--- config.mk ---
export PLATFORM = ihp-sg13g2
export DESIGN_NAME = result_reader_flat
export DESIGN_NICKNAME = d
export VERILOG_FILES = /design/src/rtl/cnn_pkg.sv /design/src/rtl/result_reader_if.sv /design/src/rtl/result_skid_fifo.sv /design/src/rtl/result_reader.sv /design/src/flat_wrapper.sv
export SDC_FILE = /design/constraint.sdc
export NUM_CORES = 1
export LEC_CHECK = 0
export BUFFER_PORTS_ARGS = -buffer_cell sg13g2_buf_2
export CAP_MARGIN = 20
export CORE_MARGIN = 35
export CORE_UTILIZATION = 50
export DETAILED_ROUTE_END_ITERATION = 8
export GPL_ROUTABILITY_DRIVEN = 0
export PLACE_DENSITY = 0.76
export RECOVER_POWER = 100
export SLEW_MARGIN = 10
export SYNTH_ARGS = -nofsm -noshare
export SYNTH_HDL_FRONTEND = slang
export SYNTH_SLANG_ARGS = --single-unit
--- constraint.sdc ---
create_clock -name clk -period 1.3 [get_ports clk]
set_input_delay 0.065 -clock clk [delete_from_list [all_inputs] [get_ports clk]]
set_output_delay 0.065 -clock clk [all_outputs]
set_load 0.05 [all_outputs]
--- src/rtl/cnn_pkg.sv ---
// Shared definitions for the result readout path: default widths, the
// reader state encoding and the read-credit helper.
package cnn_pkg;

    localparam int RR_ADDR_W = 7;
    localparam int RR_DATA_W = 32;

    typedef enum logic [1:0] {
        IDLE  = 2'd0,
        READ  = 2'd1,
        DRAIN = 2'd2
    } rr_state_e;

    // A new read may issue only if the words already sitting in the output
    // buffer (net of a word leaving this cycle) plus the read whose data is
    // arriving this cycle leave room for it. Counting the departing word lets
    // a continuously ready consumer receive one word per cycle.
    function automatic logic rr_credit_ok(input logic full, input logic empty,
                                          input logic pop, input logic pend);
        logic [1:0] occ;
        if (full) begin
            occ = 2'd2;
        end else if (empty) begin
            occ = 2'd0;
        end else begin
            occ = 2'd1;
        end
        if (pop) begin
            occ = occ - 2'd1;
        end else begin
            occ = occ;
        end
        return (occ + {1'b0, pend}) < 2'd2;
    endfunction

endpackage

--- src/rtl/result_reader_if.sv ---
// Control, result-memory and output-stream signals of the result reader.
// Optional macro RESULT_READER_LAST_EN adds the out_last stream marker.
interface result_reader_if #(
    parameter int ADDR_W = cnn_pkg::RR_ADDR_W,
    parameter int DATA_W = cnn_pkg::RR_DATA_W
);
    logic              start;
    logic [ADDR_W-1:0] base_addr;
    logic [ADDR_W-1:0] len;
    logic              mem_rd;
    logic [ADDR_W-1:0] mem_addr;
    logic [DATA_W-1:0] mem_rdata;
    logic              out_valid;
    logic              out_ready;
    logic [DATA_W-1:0] out_data;
    logic              busy;
    logic              done;
`ifdef RESULT_READER_LAST_EN
    logic              out_last;
`endif

    // Host / memory / consumer side
    modport master (
        output start, base_addr, len, mem_rdata, out_ready,
        input  mem_rd, mem_addr, out_valid, out_data, busy, done
`ifdef RESULT_READER_LAST_EN
        , input out_last
`endif
    );

    // Reader side
    modport slave (
        input  start, base_addr, len, mem_rdata, out_ready,
        output mem_rd, mem_addr, out_valid, out_data, busy, done
`ifdef RESULT_READER_LAST_EN
        , output out_last
`endif
    );
endinterface

--- src/rtl/result_skid_fifo.sv ---
// Two-entry output buffer with registered data, valid and full/empty flags.
// Entry "head" is the word presented downstream; "tail" holds a second word.
module result_skid_fifo
    import cnn_pkg::*;
#(
    parameter int DATA_W = RR_DATA_W
) (
    input  logic              clk,
    input  logic              rst,
    input  logic              push,
    input  logic [DATA_W-1:0] push_data,
    input  logic              pop,
    output logic              out_valid,
    output logic [DATA_W-1:0] out_data,
    output logic              full,
    output logic              empty
);

    logic [DATA_W-1:0] head_q, head_d;
    logic [DATA_W-1:0] tail_q, tail_d;
    logic [1:0]        cnt_q, cnt_d;
    logic              valid_q, valid_d;
    logic              full_q, full_d;
    logic              empty_q, empty_d;
    logic              pop_s;
    logic              push_s;

    // Next buffer contents for every push/pop combination
    always_comb begin
        head_d = head_q;
        tail_d = tail_q;
        cnt_d  = cnt_q;
        pop_s  = pop & (cnt_q != 2'd0);
        push_s = push & ((cnt_q != 2'd2) | pop_s);
        case ({push_s, pop_s})
            2'b10: begin
                if (cnt_q == 2'd0) begin
                    head_d = push_data;
                end else begin
                    tail_d = push_data;
                end
                cnt_d = cnt_q + 2'd1;
            end
            2'b01: begin
                head_d = tail_q;
                cnt_d  = cnt_q - 2'd1;
            end
            2'b11: begin
                if (cnt_q == 2'd1) begin
                    head_d = push_data;
                end else begin
                    head_d = tail_q;
                    tail_d = push_data;
                end
            end
            default: begin
                cnt_d = cnt_q;
            end
        endcase
        valid_d = (cnt_d != 2'd0);
        full_d  = (cnt_d == 2'd2);
        empty_d = (cnt_d == 2'd0);
    end

    // Buffer storage and status flags
    always_ff @(posedge clk) begin
        if (!rst) begin
            head_q  <= '0;
            tail_q  <= '0;
            cnt_q   <= 2'd0;
            valid_q <= 1'b0;
            full_q  <= 1'b0;
            empty_q <= 1'b1;
        end else begin
            head_q  <= head_d;
            tail_q  <= tail_d;
            cnt_q   <= cnt_d;
            valid_q <= valid_d;
            full_q  <= full_d;
            empty_q <= empty_d;
        end
    end

    assign out_valid = valid_q;
    assign out_data  = head_q;
    assign full      = full_q;
    assign empty     = empty_q;

endmodule

--- src/rtl/result_reader.sv ---
// Streams len result words starting at base_addr out of the result memory.
// Reads are issued only against free buffer credit, so every read in flight
// always has a slot to land in. Optional macro RESULT_READER_LAST_EN drives
// out_last on the final word of a transfer.
module result_reader
    import cnn_pkg::*;
#(
    parameter int ADDR_W = RR_ADDR_W,
    parameter int DATA_W = RR_DATA_W
) (
    input logic            clk,
    input logic            rst,
    result_reader_if.slave bus
);

    rr_state_e         state_q, state_d;
    logic [ADDR_W-1:0] addr_q, addr_d;
    logic [ADDR_W-1:0] len_q, len_d;
    logic [ADDR_W-1:0] rd_cnt_q, rd_cnt_d;
    logic [ADDR_W-1:0] out_cnt_q, out_cnt_d;
    logic              rd_pend_q, rd_pend_d;
    logic              busy_q, busy_d;
    logic              done_q, done_d;

    logic              fifo_valid_s;
    logic [DATA_W-1:0] fifo_data_s;
    logic              fifo_full_s;
    logic              fifo_empty_s;
    logic              pop_s;
    logic              mem_rd_s;

    assign pop_s    = fifo_valid_s & bus.out_ready;
    assign mem_rd_s = (state_q == READ) && (rd_cnt_q != len_q) &&
                      rr_credit_ok(fifo_full_s, fifo_empty_s, pop_s, rd_pend_q);

    // Data returned by the read issued last cycle is pushed into the buffer
    result_skid_fifo #(.DATA_W(DATA_W)) u_fifo (
        .clk       (clk),
        .rst       (rst),
        .push      (rd_pend_q),
        .push_data (bus.mem_rdata),
        .pop       (pop_s),
        .out_valid (fifo_valid_s),
        .out_data  (fifo_data_s),
        .full      (fifo_full_s),
        .empty     (fifo_empty_s)
    );

    // Next state, address/word counters and done pulse
    always_comb begin
        state_d   = state_q;
        addr_d    = addr_q;
        len_d     = len_q;
        rd_cnt_d  = rd_cnt_q;
        out_cnt_d = pop_s ? (out_cnt_q + ADDR_W'(1)) : out_cnt_q;
        rd_pend_d = mem_rd_s;
        done_d    = 1'b0;
        case (state_q)
            IDLE: begin
                if (bus.start) begin
                    addr_d    = bus.base_addr;
                    len_d     = bus.len;
                    rd_cnt_d  = '0;
                    out_cnt_d = '0;
                    if (bus.len == '0) begin
                        done_d = 1'b1;
                    end else begin
                        state_d = READ;
                    end
                end else begin
                    state_d = IDLE;
                end
            end
            READ: begin
                if (mem_rd_s) begin
                    addr_d   = addr_q + ADDR_W'(1);
                    rd_cnt_d = rd_cnt_q + ADDR_W'(1);
                    if (rd_cnt_q == (len_q - ADDR_W'(1))) begin
                        state_d = DRAIN;
                    end else begin
                        state_d = READ;
                    end
                end else begin
                    state_d = READ;
                end
            end
            DRAIN: begin
                if (pop_s && (out_cnt_q == (len_q - ADDR_W'(1)))) begin
                    state_d = IDLE;
                    done_d  = 1'b1;
                end else begin
                    state_d = DRAIN;
                end
            end
            default: begin
                state_d = IDLE;
            end
        endcase
        busy_d = (state_d != IDLE);
    end

    // Reader state, counters and registered status outputs
    always_ff @(posedge clk) begin
        if (!rst) begin
            state_q   <= IDLE;
            addr_q    <= '0;
            len_q     <= '0;
            rd_cnt_q  <= '0;
            out_cnt_q <= '0;
            rd_pend_q <= 1'b0;
            busy_q    <= 1'b0;
            done_q    <= 1'b0;
        end else begin
            state_q   <= state_d;
            addr_q    <= addr_d;
            len_q     <= len_d;
            rd_cnt_q  <= rd_cnt_d;
            out_cnt_q <= out_cnt_d;
            rd_pend_q <= rd_pend_d;
            busy_q    <= busy_d;
            done_q    <= done_d;
        end
    end

    assign bus.mem_rd    = mem_rd_s;
    assign bus.mem_addr  = addr_q;
    assign bus.out_valid = fifo_valid_s;
    assign bus.out_data  = fifo_data_s;
    assign bus.busy      = busy_q;
    assign bus.done      = done_q;
`ifdef RESULT_READER_LAST_EN
    assign bus.out_last  = fifo_valid_s & (out_cnt_q == (len_q - ADDR_W'(1)));
`endif

endmodule

--- src/flat_wrapper.sv ---
// flat-port wrapper written by rule: the top's interface ports become plain ports
module result_reader_flat import cnn_pkg::*;
#(
    parameter int ADDR_W = RR_ADDR_W,
    parameter int DATA_W = RR_DATA_W
)
  (clk, rst, bus_start, bus_base_addr, bus_len, bus_mem_rdata, bus_out_ready, bus_mem_rd, bus_mem_addr, bus_out_valid, bus_out_data, bus_busy, bus_done);
  result_reader_if #(.ADDR_W(ADDR_W), .DATA_W(DATA_W)) bus_i ();
  input logic clk;
  input logic rst;
  input wire logic [$bits(bus_i.start)-1:0] bus_start;
  input wire logic [$bits(bus_i.base_addr)-1:0] bus_base_addr;
  input wire logic [$bits(bus_i.len)-1:0] bus_len;
  input wire logic [$bits(bus_i.mem_rdata)-1:0] bus_mem_rdata;
  input wire logic [$bits(bus_i.out_ready)-1:0] bus_out_ready;
  output wire logic [$bits(bus_i.mem_rd)-1:0] bus_mem_rd;
  output wire logic [$bits(bus_i.mem_addr)-1:0] bus_mem_addr;
  output wire logic [$bits(bus_i.out_valid)-1:0] bus_out_valid;
  output wire logic [$bits(bus_i.out_data)-1:0] bus_out_data;
  output wire logic [$bits(bus_i.busy)-1:0] bus_busy;
  output wire logic [$bits(bus_i.done)-1:0] bus_done;
  assign bus_i.start = bus_start;
  assign bus_i.base_addr = bus_base_addr;
  assign bus_i.len = bus_len;
  assign bus_i.mem_rdata = bus_mem_rdata;
  assign bus_i.out_ready = bus_out_ready;
  assign bus_mem_rd = bus_i.mem_rd;
  assign bus_mem_addr = bus_i.mem_addr;
  assign bus_out_valid = bus_i.out_valid;
  assign bus_out_data = bus_i.out_data;
  assign bus_busy = bus_i.busy;
  assign bus_done = bus_i.done;
  result_reader #(.ADDR_W(ADDR_W), .DATA_W(DATA_W)) u_core (.clk(clk), .rst(rst), .bus(bus_i));
endmodule
==> results_dict.tcl, run 1 <==
set metrics [dict create \
    ys_types 34 \
    status "finished with violations" \
    hold_viol 0 \
    synthTopCellsByArea "dfrbpq_1 50%, mux2_1 13%, nor2b_1 4.9%" \
    critical_path_class "reg2out" \
    synth-main-ff-cell "dfrbpq_1" \
    yosysTopAreaCell "dfrbpq_1" \
    drtPass1Iterations 4 \
    tap_cells 0 \
    drive_gt1_share_pct 13.1 \
    routed_wl_mm 21.5 \
    cp-start-kind "flop" \
    grt-ovfl-total 0 \
    fillCellCount 966 \
    wl_per_cell_um 25.6 \
    drt_iter0_drc 289 \
    violations "fanout limit" \
    tightest_slew_ps 365 \
    post-route-period-util_pct 98.9 \
    syn_to_final_growth_pct 28.3 \
    drv_fanout 1 \
    nNetsFinal 884 \
    wl_metal3_mm 8.33 \
    tritoncts "built" \
    cts.htree.levels 4 \
    peakVddDrop_v 0.0104 \
    insertion_delay_ps 290 \
    postRouteAntennaNets 0 \
    numClockSinks 102 \
    power_density_mw_per_mm2 633 \
    cp_data_arrival_time_ps 1220 \
    start_util_pct 52.1 \
    p_leak_uw 0.474 \
    syn_inst 572 \
    synth_top_area_share_pct 49.7 \
    die_x_um 212 \
    period_minus_slack_ps 1290 \
    antenna_found_initial 0 \
    endpoint_kind "output port" \
    rsz0062_at_grt "true" \
    die_y_um 212 \
    yosysMostFrequentCell "dfrbpq_1" \
    post-place-ws_ps -37.6 \
    final.setup.worst_slack_ps 14.9 \
    syn-cell-area_mm2 0.0100 \
    vias 4595 \
    cp_data_required_time_ps 1240 \
    wl_metal2_mm 12.5 \
    grt_use_total_pct 6.25 \
    cts-root-buf "buf_8" \
    cts_buffer_depth 2 \
    max_slew_margin_pct 85.4 \
    synth-simple-area-share_pct 23.1 \
    postLayoutCoreUtil_pct 66.9 \
    dr_wl_metal4_um 672 \
    die-area_mm2 0.0448 \
    synthTopCellsByCount "102 x dfrbpq_1, 71 x mux2_1, 61 x nor2_1, 54 x nor2b_1, 46 x nor3_1" \
    synth_xor_area_share_pct 2.75 \
    viasPerCell 5.46 \
    synth_compound_area_share_pct 6.16 \
    cts_made_buffers 17 \
    ys_ff_latch 102 \
    final_max_slew_viol_count 0 \
    fmax_mhz 778 \
    num_rows 36 \
    dp_hpwl_mm 17.0 \
    drv_cap 0 \
    clk_pin_slew_ps 30 \
    synth_comb_area_leader "simple AND/OR/NAND/NOR gates" \
    route.detailed.drc 0 \
    grt_pass1_vias 4606 \
    io_buffers 92 \
    syn_avg_cell_area_um2 17.6 \
    worst-path-max-fanout 2 \
    synth_mux_area_share_pct 12.8 \
    synth_seq_area_share_pct 49.7 \
    diodes 0 \
    grt_pass1_wl_mm 31.9 \
    yosysWarnings 1 \
    setup_viol 0 \
    power.total_uw 8160 \
    min_path_type "in2reg" \
    pin_count 93 \
    clock_skew_ps 2.10 \
    coreArea_mm2 0.0193 \
    grt_max_degree 17 \
]
final timing paths:
path	depth (start not counted)	end	startpoint	slack [ps]
worst max register to register	7	u_core.bus.done	u_core.len_q[1]	30
worst min-delay path	3	u_core.bus.mem_addr[5]	bus_base_addr[5]	30
worst max-delay path	6	bus_mem_rd	u_core.len_q[4]	10
worst min register to register	2	u_core.u_fifo.out_data[13]	u_core.u_fifo.out_data[13]	310
through the flow:
| step | area, µm² | setup TNS (ps) | std cells | hold WS (ps) |
|---|---|---|---|---|
| global placement | 11700 | 0 | 785 | 252 |
| floorplan | 10800 | -96.3 | 673 | 182 |
| finish | 12900 | 0 | 842 | 29.0 |
| detailed placement | 11700 | -112 | 785 | 261 |
| CTS | 12800 | -8.21 | 831 | 13.8 |
| global route | 12900 | -799 | 842 | 13.0 |
cell type report:
| type | instances | area (µm²) | area share [%] |
|---|---|---|---|
| clock buffers | 17 | 749 | 5.81 |
| clock inverters | 10 | 54.4 | 0.422 |
| inverters | 12 | 65.3 | 0.507 |
| multi-input cells | 411 | 4530 | 35.2 |
| flip-flops and latches | 102 | 5010 | 38.9 |
| tie cells | 102 | 740 | 5.74 |
| repair buffers | 188 | 1730 | 13.5 |
where the power goes:
part | total [µW] | internal [µW] | switching (µW)
combinational | 891 | 352 | 539
clock | 2790 | 1860 | 924
sequential | 4480 | 4420 | 62.9
layout by cell type, fill, tap and decap left out:
| master | instances |
|---|---|
| tiehi | 102 |
| buf_1 | 101 |
| dfrbpq_1 | 94 |
| mux2_1 | 71 |
| buf_2 | 66 |
| nor2_1 | 61 |
| nor2b_1 | 54 |
| nor3_1 | 45 |
| and2_1 | 42 |
| inv_1 | 22 |
| a21oi_1 | 22 |
| o21ai_1 | 18 |
| nand2_1 | 17 |
| buf_16 | 17 |
| dlygate4sd3_1 | 12 |
| nand3_1 | 11 |
| xnor2_1 | 10 |
| xor2_1 | 9 |
| a22oi_1 | 8 |
| dfrbpq_2 | 8 |
| a21o_1 | 7 |
| buf_8 | 6 |
| and4_1 | 4 |
| nand4_1 | 4 |
| nand2b_1 | 3 |
| nor4_2 | 3 |
| nand3b_1 | 3 |
| nor4_1 | 3 |
| a221oi_1 | 3 |
| nor3_2 | 3 |
| buf_4 | 3 |
| or2_1 | 2 |
| or4_1 | 2 |
| a21oi_2 | 2 |
| nor2_2 | 1 |
| a21o_2 | 1 |
| and3_1 | 1 |
| or3_1 | 1 |
worst max-delay path: stages (launching register included):
cell      delay [ps]
dfrbpq_2         190
xor2_1           120
nor4_2           210
a21o_1           180
nor2_2            50
buf_8             90
buf_16            80
sequential cells by signal, summed over array words and instances (netlist names):
signal,cells
u_core.rd_pend_q,1
u_core.len_q,7
u_core.u_fifo.out_data,32
u_core.rd_cnt_q,7
u_core.u_fifo.tail_q,32
u_core.u_fifo.full,1
u_core.state_q,2
u_core.bus.done,1
u_core.bus.busy,1
u_core.u_fifo.cnt_q,2
u_core.u_fifo.empty,1
u_core.bus.mem_addr,7
u_core.u_fifo.out_valid,1
u_core.out_cnt_q,7
what timing repair did:
action	4_1_cts	5_1_grt
setup buffers	7	12
setup endpoints to repair	10	38
pin swaps	6	9
resized for setup	10	21
hold buffers	12	0
hold endpoints to repair	12	0
routing by layer:
metal | track usage (%) | up-vias | share of wire (%)
Metal1 | - | 2447 | -
Metal5 | 0 | - | 0
Metal4 | 0.0865 | 0 | 3.1
Metal3 | 8.97 | 113 | 39
Metal2 | 16.8 | 2035 | 58
cells by family after synthesis:
logic type | Yosys count
AND/OR/NAND/NOR | 260
multiplexers | 71
XOR/XNOR | 19
other | 1
AO/OA/AOI/OAI | 61
buffers and inverters | 58
flip-flops | 102
Power figures use the tool's default switching activity.
==> inputs of run 2 (changes only) <==
==> constraint.sdc (replaced) <==
create_clock -name clk -period 1.3 [get_ports clk]
set_input_delay 0.13 -clock clk [delete_from_list [all_inputs] [get_ports clk]]
set_output_delay 0.13 -clock clk [all_outputs]
set_load 0.05 [all_outputs]
==> run 2 against run 1 <==
  * The run ends with fanout limit, setup timing unresolved
  * Clock skew increased by 9.8 ps
  * Wire length decreased by 1.5%
  * Sequential power about the same
  * Global-route usage decreased by 0.075 points
  * Final area decreased by 0.28%
  * Maximum frequency decreased by 2.1%
  * Flip-flop and latch count unchanged
  * Setup slack got worse by 27 ps
  * Sequential share of layout area increased by 0.11 points
  * Clock power about the same
  * Critical path depth decreased by 1
  * Via count decreased by 2.5%
  * Largest cell class unchanged
==> results_dict.tcl, run 2 (synthesized netlist as in run 1, its figures left out) <==
set metrics [dict create \
    status "finished with violations" \
    violations "fanout limit, setup timing" \
    fillCellCount 943 \
    cp_num_cells 5 \
    grt_use_total_pct 6.18 \
    die-area_mm2 0.0448 \
    syn_to_final_growth_pct 27.9 \
    vias 4482 \
    grt_pass1_vias 4608 \
    drive_gt1_share_pct 14.4 \
    coreArea_mm2 0.0193 \
    clk_pin_slew_ps 30 \
    final_max_slew_viol_count 0 \
    clock_skew_ps 11.9 \
    crit_end "bus_mem_rd" \
    power_density_mw_per_mm2 636 \
    mostFrequentLayoutCell "tiehi" \
    antenna_found_initial 0 \
    nNetsFinal 878 \
    grt_max_degree 17 \
    grt-ovfl-total 0 \
    crit_family "simple AND/OR/NAND/NOR gates" \
    postRouteAntennaNets 0 \
    critical_path_class "reg2out" \
    tap_cells 0 \
    rsz0062_at_grt "true" \
    cp_cell_sequence "xnor2_1 -> and4_1 -> a21o_1 -> nor2_2 -> buf_8" \
    num_rows 36 \
    die_y_um 212 \
    p_sw_uw 1530 \
    setup_viol 2 \
    pwr-share-clk_pct 34.2 \
    wl_metal2_mm 12.4 \
    final_cell_mix "102 x tiehi, 100 x buf_1, 94 x dfrbpq_1, 71 x mux2_1, 65 x buf_2" \
    drtPass1Iterations 4 \
    numClockSinks 102 \
    max_slew_margin_pct 89.1 \
    io_buffers 92 \
    path_buf_inv 1 \
    cts.htree.levels 4 \
    slowest_delay_ps 230 \
    viasPerCell 5.36 \
    final.setup.worst_slack_ps -12.2 \
    worst-path-max-fanout 6 \
    dr_wl_metal4_um 298 \
    highest_layer "Metal4" \
    cts_buffer_depth 2 \
    cts-root-buf "buf_8" \
    pin_count 93 \
    post-route-period-util_pct 101 \
    wl_metal3_mm 8.48 \
    cp_data_required_time_ps 1170 \
    endpoint_kind "output port" \
    rr_endpoint "u_core.rd_cnt_q[2]" \
    p_comb_share_pct 11.0 \
    grt_pass1_wl_mm 31.7 \
    period_minus_slack_ps 1310 \
    crit_path_start "u_core.len_q[2]" \
    postLayoutCoreUtil_pct 66.7 \
    die_x_um 212 \
    peakVddDrop_v 0.00880 \
    swShare_pct 18.7 \
    tightest_slew_ps 275 \
    route.detailed.drc 0 \
    internal-power_uw 6640 \
    insertion_delay_ps 300 \
    tritoncts "built" \
    drt_iter0_drc 199 \
    p_leak_uw 0.482 \
    hold_viol 0 \
    dp_hpwl_mm 16.6 \
    routed_wl_mm 21.2 \
    cp-start-kind "flop" \
    rr_worst_depth 8 \
    fmax_mhz 762 \
    drv_cap 0 \
    start_util_pct 52.1 \
    r2r-start "u_core.rd_pend_q" \
    cp_slowest_cell "dfrbpq_2" \
    min_path_type "in2reg" \
    setup_tns_ps -15.9 \
    seq_power_share_pct 54.8 \
    diodes 0 \
    cts_made_buffers 17 \
    r2r_setup_slack_ps 0 \
    cp_data_arrival_time_ps 1180 \
    drv_fanout 1 \
    wl_per_cell_um 25.4 \
]
==> run 2: cell types whose count changed in the layout (fill, tap and decap cells not counted), sizes merged <==
| cell | change |
|---|---|
| buf | +3 |
| dlygate4sd3 | -9 |
==> run 2: power groups by stage <==
stage / registers, µW / logic [µW] / clock network (µW)
2_1_floorplan: 4650 / 442 / 0
3_5_place_dp: 4520 / 842 / 0
5_1_grt: 4490 / 978 / 2960
6_report: 4480 / 897 / 2790
3_3_place_gp: 4510 / 828 / 0
4_1_cts: 4480 / 865 / 2850
==> run 2: worst min-delay path, cell delays in order <==
cell and delay (ps):
buf_2 60, a21oi_1 60, nor2_1 30
==> run 2: area by class of cell <==
type | count | area (µm²) | area share (%)
sequential | 102 | 5010 | 39.0
timing repair buffer | 182 | 1670 | 13.0
clock inverter | 10 | 54.4 | 0.424
tie | 102 | 740 | 5.76
inverter | 12 | 65.3 | 0.508
clock buffer | 17 | 749 | 5.83
multi-input combinational | 411 | 4560 | 35.5
==> run 2: stage by stage <==
step	hold slack [ps]	std cells	power, µW	setup WS (ps)	instance area [µm²]
global route	0.827	836	8420	-99.3	12900
CTS	4.56	817	8190	-24.8	12600
finish	19.9	836	8170	-12.2	12900
floorplan	247	673	5090	-49.0	10800
detailed placement	297	784	5360	0.662	11700
global placement	284	784	5340	47.4	11700
==> run 2: repair_timing <==
action / 4_1_cts / 5_1_grt
endpoints found under the setup margin: 4 / 64
hold buffers: 0 / 3
pin swaps: 5 / 12
setup buffers: 6 / 17
gates resized for setup: 11 / 27
endpoints found under the hold margin: 0 / 3
==> run 2: worst min-delay path by stage <==
stage                            startpoint         endpoint  slack, ps  cells past startpoint
after floorplan                  bus_len[5]  u_core.len_q[5]        250                      2
after global placement    u_core.state_q[0]  u_core.bus.done        280                      1
after detailed placement  u_core.state_q[0]  u_core.bus.done        300                      1
after CTS                        bus_len[4]  u_core.len_q[4]          5                      3
after global routing             bus_len[3]  u_core.len_q[3]        0.8                      3
final                            bus_len[1]  u_core.len_q[1]         20                      3
==> run 2: routing by layer <==
layer,global-route usage [%],vias to the layer above
Metal4,0.0480,0
Metal3,8.99,70
Metal2,16.5,1980
Metal5,0,-
Metal1,-,2432
==> inputs of run 3 (changes only) <==
CAP_MARGIN = unset   (was 20)
SYNTH_HIERARCHICAL = 1   (was unset)
==> run 3 against run 2 <==
  * The flow still finishes with violations (fanout limit, setup timing)
  * Power increased by 0.55%
  * Non-clock buffer count grew 26
  * Clock power about the same
  * Combinational power up 4.9%
  * Setup slack lost 48 ps
  * First-iteration DRC count up 39%
  * Clock skew is 4.5 ps lower
  * Hold slack worse by 1.4 ps
  * Via count grew 8.9%
==> results_dict.tcl, run 3 <==
set metrics [dict create \
    synthTopCellsByCount "102 x dfrbpq_1, 92 x a21oi_1, 64 x nand2_1, 48 x o21ai_1, 42 x and2_1" \
    drv_cap 0 \
    cts-root-buf "buf_8" \
    hold_viol 0 \
    nNetsFinal 921 \
    final_cell_mix "105 x buf_1, 102 x tiehi, 93 x dfrbpq_1, 86 x a21oi_1, 66 x buf_2" \
    highest_layer "Metal4" \
    max_slew_margin_pct 89.5 \
    worst-path-max-fanout 2 \
    syn_avg_cell_area_um2 16.9 \
    grt_use_total_pct 6.52 \
    tightest_slew_ps 263 \
    drtPass1Iterations 4 \
    synth-main-ff-cell "dfrbpq_1" \
    dr_wl_metal4_um 568 \
    drt_iter0_drc 276 \
    num_rows 36 \
    tap_cells 0 \
    rsz0062_at_grt "true" \
    io_buffers 92 \
    yosysTopAreaCell "dfrbpq_1" \
    post-place-ws_ps -77.7 \
    ys_types 39 \
    peakVddDrop_v 0.0155 \
    route.detailed.drc 0 \
    dpl.cell_count 808 \
    post-route-period-util_pct 105 \
    grt-ovfl-total 0 \
    slowest_delay_ps 180 \
    cts_made_buffers 17 \
    status "finished with violations" \
    fin_cells 879 \
    cp-start-kind "flop" \
    cp_slowest_cell "dfrbpq_2" \
    die_x_um 210 \
    grt_pass1_vias 5038 \
    wl_metal3_mm 8.90 \
    setup_viol 14 \
    dp_hpwl_mm 16.6 \
    cp_data_arrival_time_ps 1230 \
    setup_tns_ps -330 \
    die_y_um 210 \
    ys_ff_latch 102 \
    violations "fanout limit, setup timing" \
    coreArea_mm2 0.0191 \
    synthTopCellsByArea "dfrbpq_1 51%, a21oi_1 8.5%, mux2_1 7.0%" \
    cts.htree.levels 4 \
    antenna_found_initial 0 \
    crit_family "simple AND/OR/NAND/NOR gates" \
    fmax_mhz 735 \
    final_max_slew_viol_count 0 \
    critical_path_class "reg2out" \
    viasPerCell 5.55 \
    diodes 0 \
    synth_seq_area_share_pct 50.7 \
    wl_per_cell_um 25.0 \
    die-area_mm2 0.0443 \
    vias 4880 \
    path_buf_inv 3 \
    pin_count 93 \
    p_leak_uw 0.462 \
    drive_gt1_share_pct 15.4 \
    start_util_pct 51.7 \
    period_minus_slack_ps 1360 \
    insertion_delay_ps 300 \
    clock_skew_ps 7.43 \
    synth_top_area_share_pct 50.7 \
    endpoint_kind "output port" \
    yosysMostFrequentCell "dfrbpq_1" \
    mostFrequentLayoutCell "buf_1" \
    min_path_type "in2reg" \
    syn-cell-area_mm2 0.00986 \
    yosysWarnings 5 \
    numClockSinks 102 \
    wl_metal2_mm 12.5 \
    cts_buffer_depth 2 \
    power_density_mw_per_mm2 626 \
    tritoncts "built" \
    cp_data_required_time_ps 1170 \
    cp_cell_sequence "xor2_1 -> nor4_2 -> nand4_1 -> buf_2 -> nand2_2 -> inv_4 -> buf_8" \
    drv_fanout 1 \
    postRouteAntennaNets 0 \
    grt_pass1_wl_mm 33.6 \
    syn_to_final_growth_pct 33.2 \
    routed_wl_mm 21.9 \
    final.setup.worst_slack_ps -60.5 \
    grt_max_degree 17 \
    clk_pin_slew_ps 30 \
    syn_inst 582 \
]
[run 3: timing repair]
item                                   4_1_cts  5_1_grt
gates cloned                                 0        0
resized for setup                           11       33
setup endpoints to repair                    7       73
pin swaps                                   10       25
hold buffers                                25        0
endpoints found under the hold margin       25        0
setup buffers                                8       13
[run 3: final cells by class]
type	instances	area [µm²]
Fill cell	911	5940
Clock buffer	17	749
Inverter	14	81.6
Tie cell	102	740
Multi-Input combinational cell	426	4460
Sequential cell	102	5010
Timing Repair Buffer	208	2030
Clock inverter	10	54.4
[run 3: path summary, 6_finish.rpt]
kind	start	end	slack [ps]	depth (start not counted)
worst max-delay path	u_core/rd_cnt_q[4]	bus_mem_rd	-60	7
worst min-delay path	bus_mem_rdata[21]	u_core/u_fifo/out_data[21]	20	3
worst max register to register	u_core/rd_cnt_q[4]	u_core/rd_cnt_q[0]	-50	8
worst min register to register	u_core/u_fifo/out_data[27]	u_core/u_fifo/out_data[27]	310	2
[run 3: logic make-up (layout without fill, tap and decap cells)]
logic type / count (synthesis) / after routing / share of synthesized area (%)
AO/OA/AOI/OAI: 153 / 153 / 14.6
AND/OR/NAND/NOR: 212 / 212 / 18.8
multiplexers: 42 / 42 / 7.80
flip-flops: 102 / 102 / 50.7
other: 2 / 102 / 0.147
buffers and inverters: 52 / 249 / 5.19
XOR/XNOR: 19 / 19 / 2.80
[run 3: layer usage]
layer | up-vias | track usage, %
Metal5 | - | 0
Metal4 | 0 | 0.0290
Metal3 | 129 | 9.70
Metal2 | 2188 | 17.1
Metal1 | 2563 | -
[run 3: power breakdown]
group          total [µW]  internal [µW]  switching (µW)
logic                 941            365             575
registers            4480           4420            59.1
clock network        2800           1860             931
total                8220           6650            1570
[run 3: tightest hold or removal path, delay by kind of cell]
kind                   cells  cell delay [ps]
buffers and inverters      1               60
AOI/OAI and AO/OA          1               50
and+or+nand+nor            1               40
[run 3: per-stage QoR]
stage / util [%] / power [µW] / hold WS, ps / instance area, µm²
floorplan: - / 5060 / 217 / 10600
global placement: 61.0 / 5330 / 298 / 11600
detailed placement: 61.0 / 5340 / 298 / 11600
CTS: 67.9 / 8220 / 3.45 / 12900
global route: 68.8 / 8460 / 0.520 / 13100
finish: 68.8 / 8220 / 18.5 / 13100
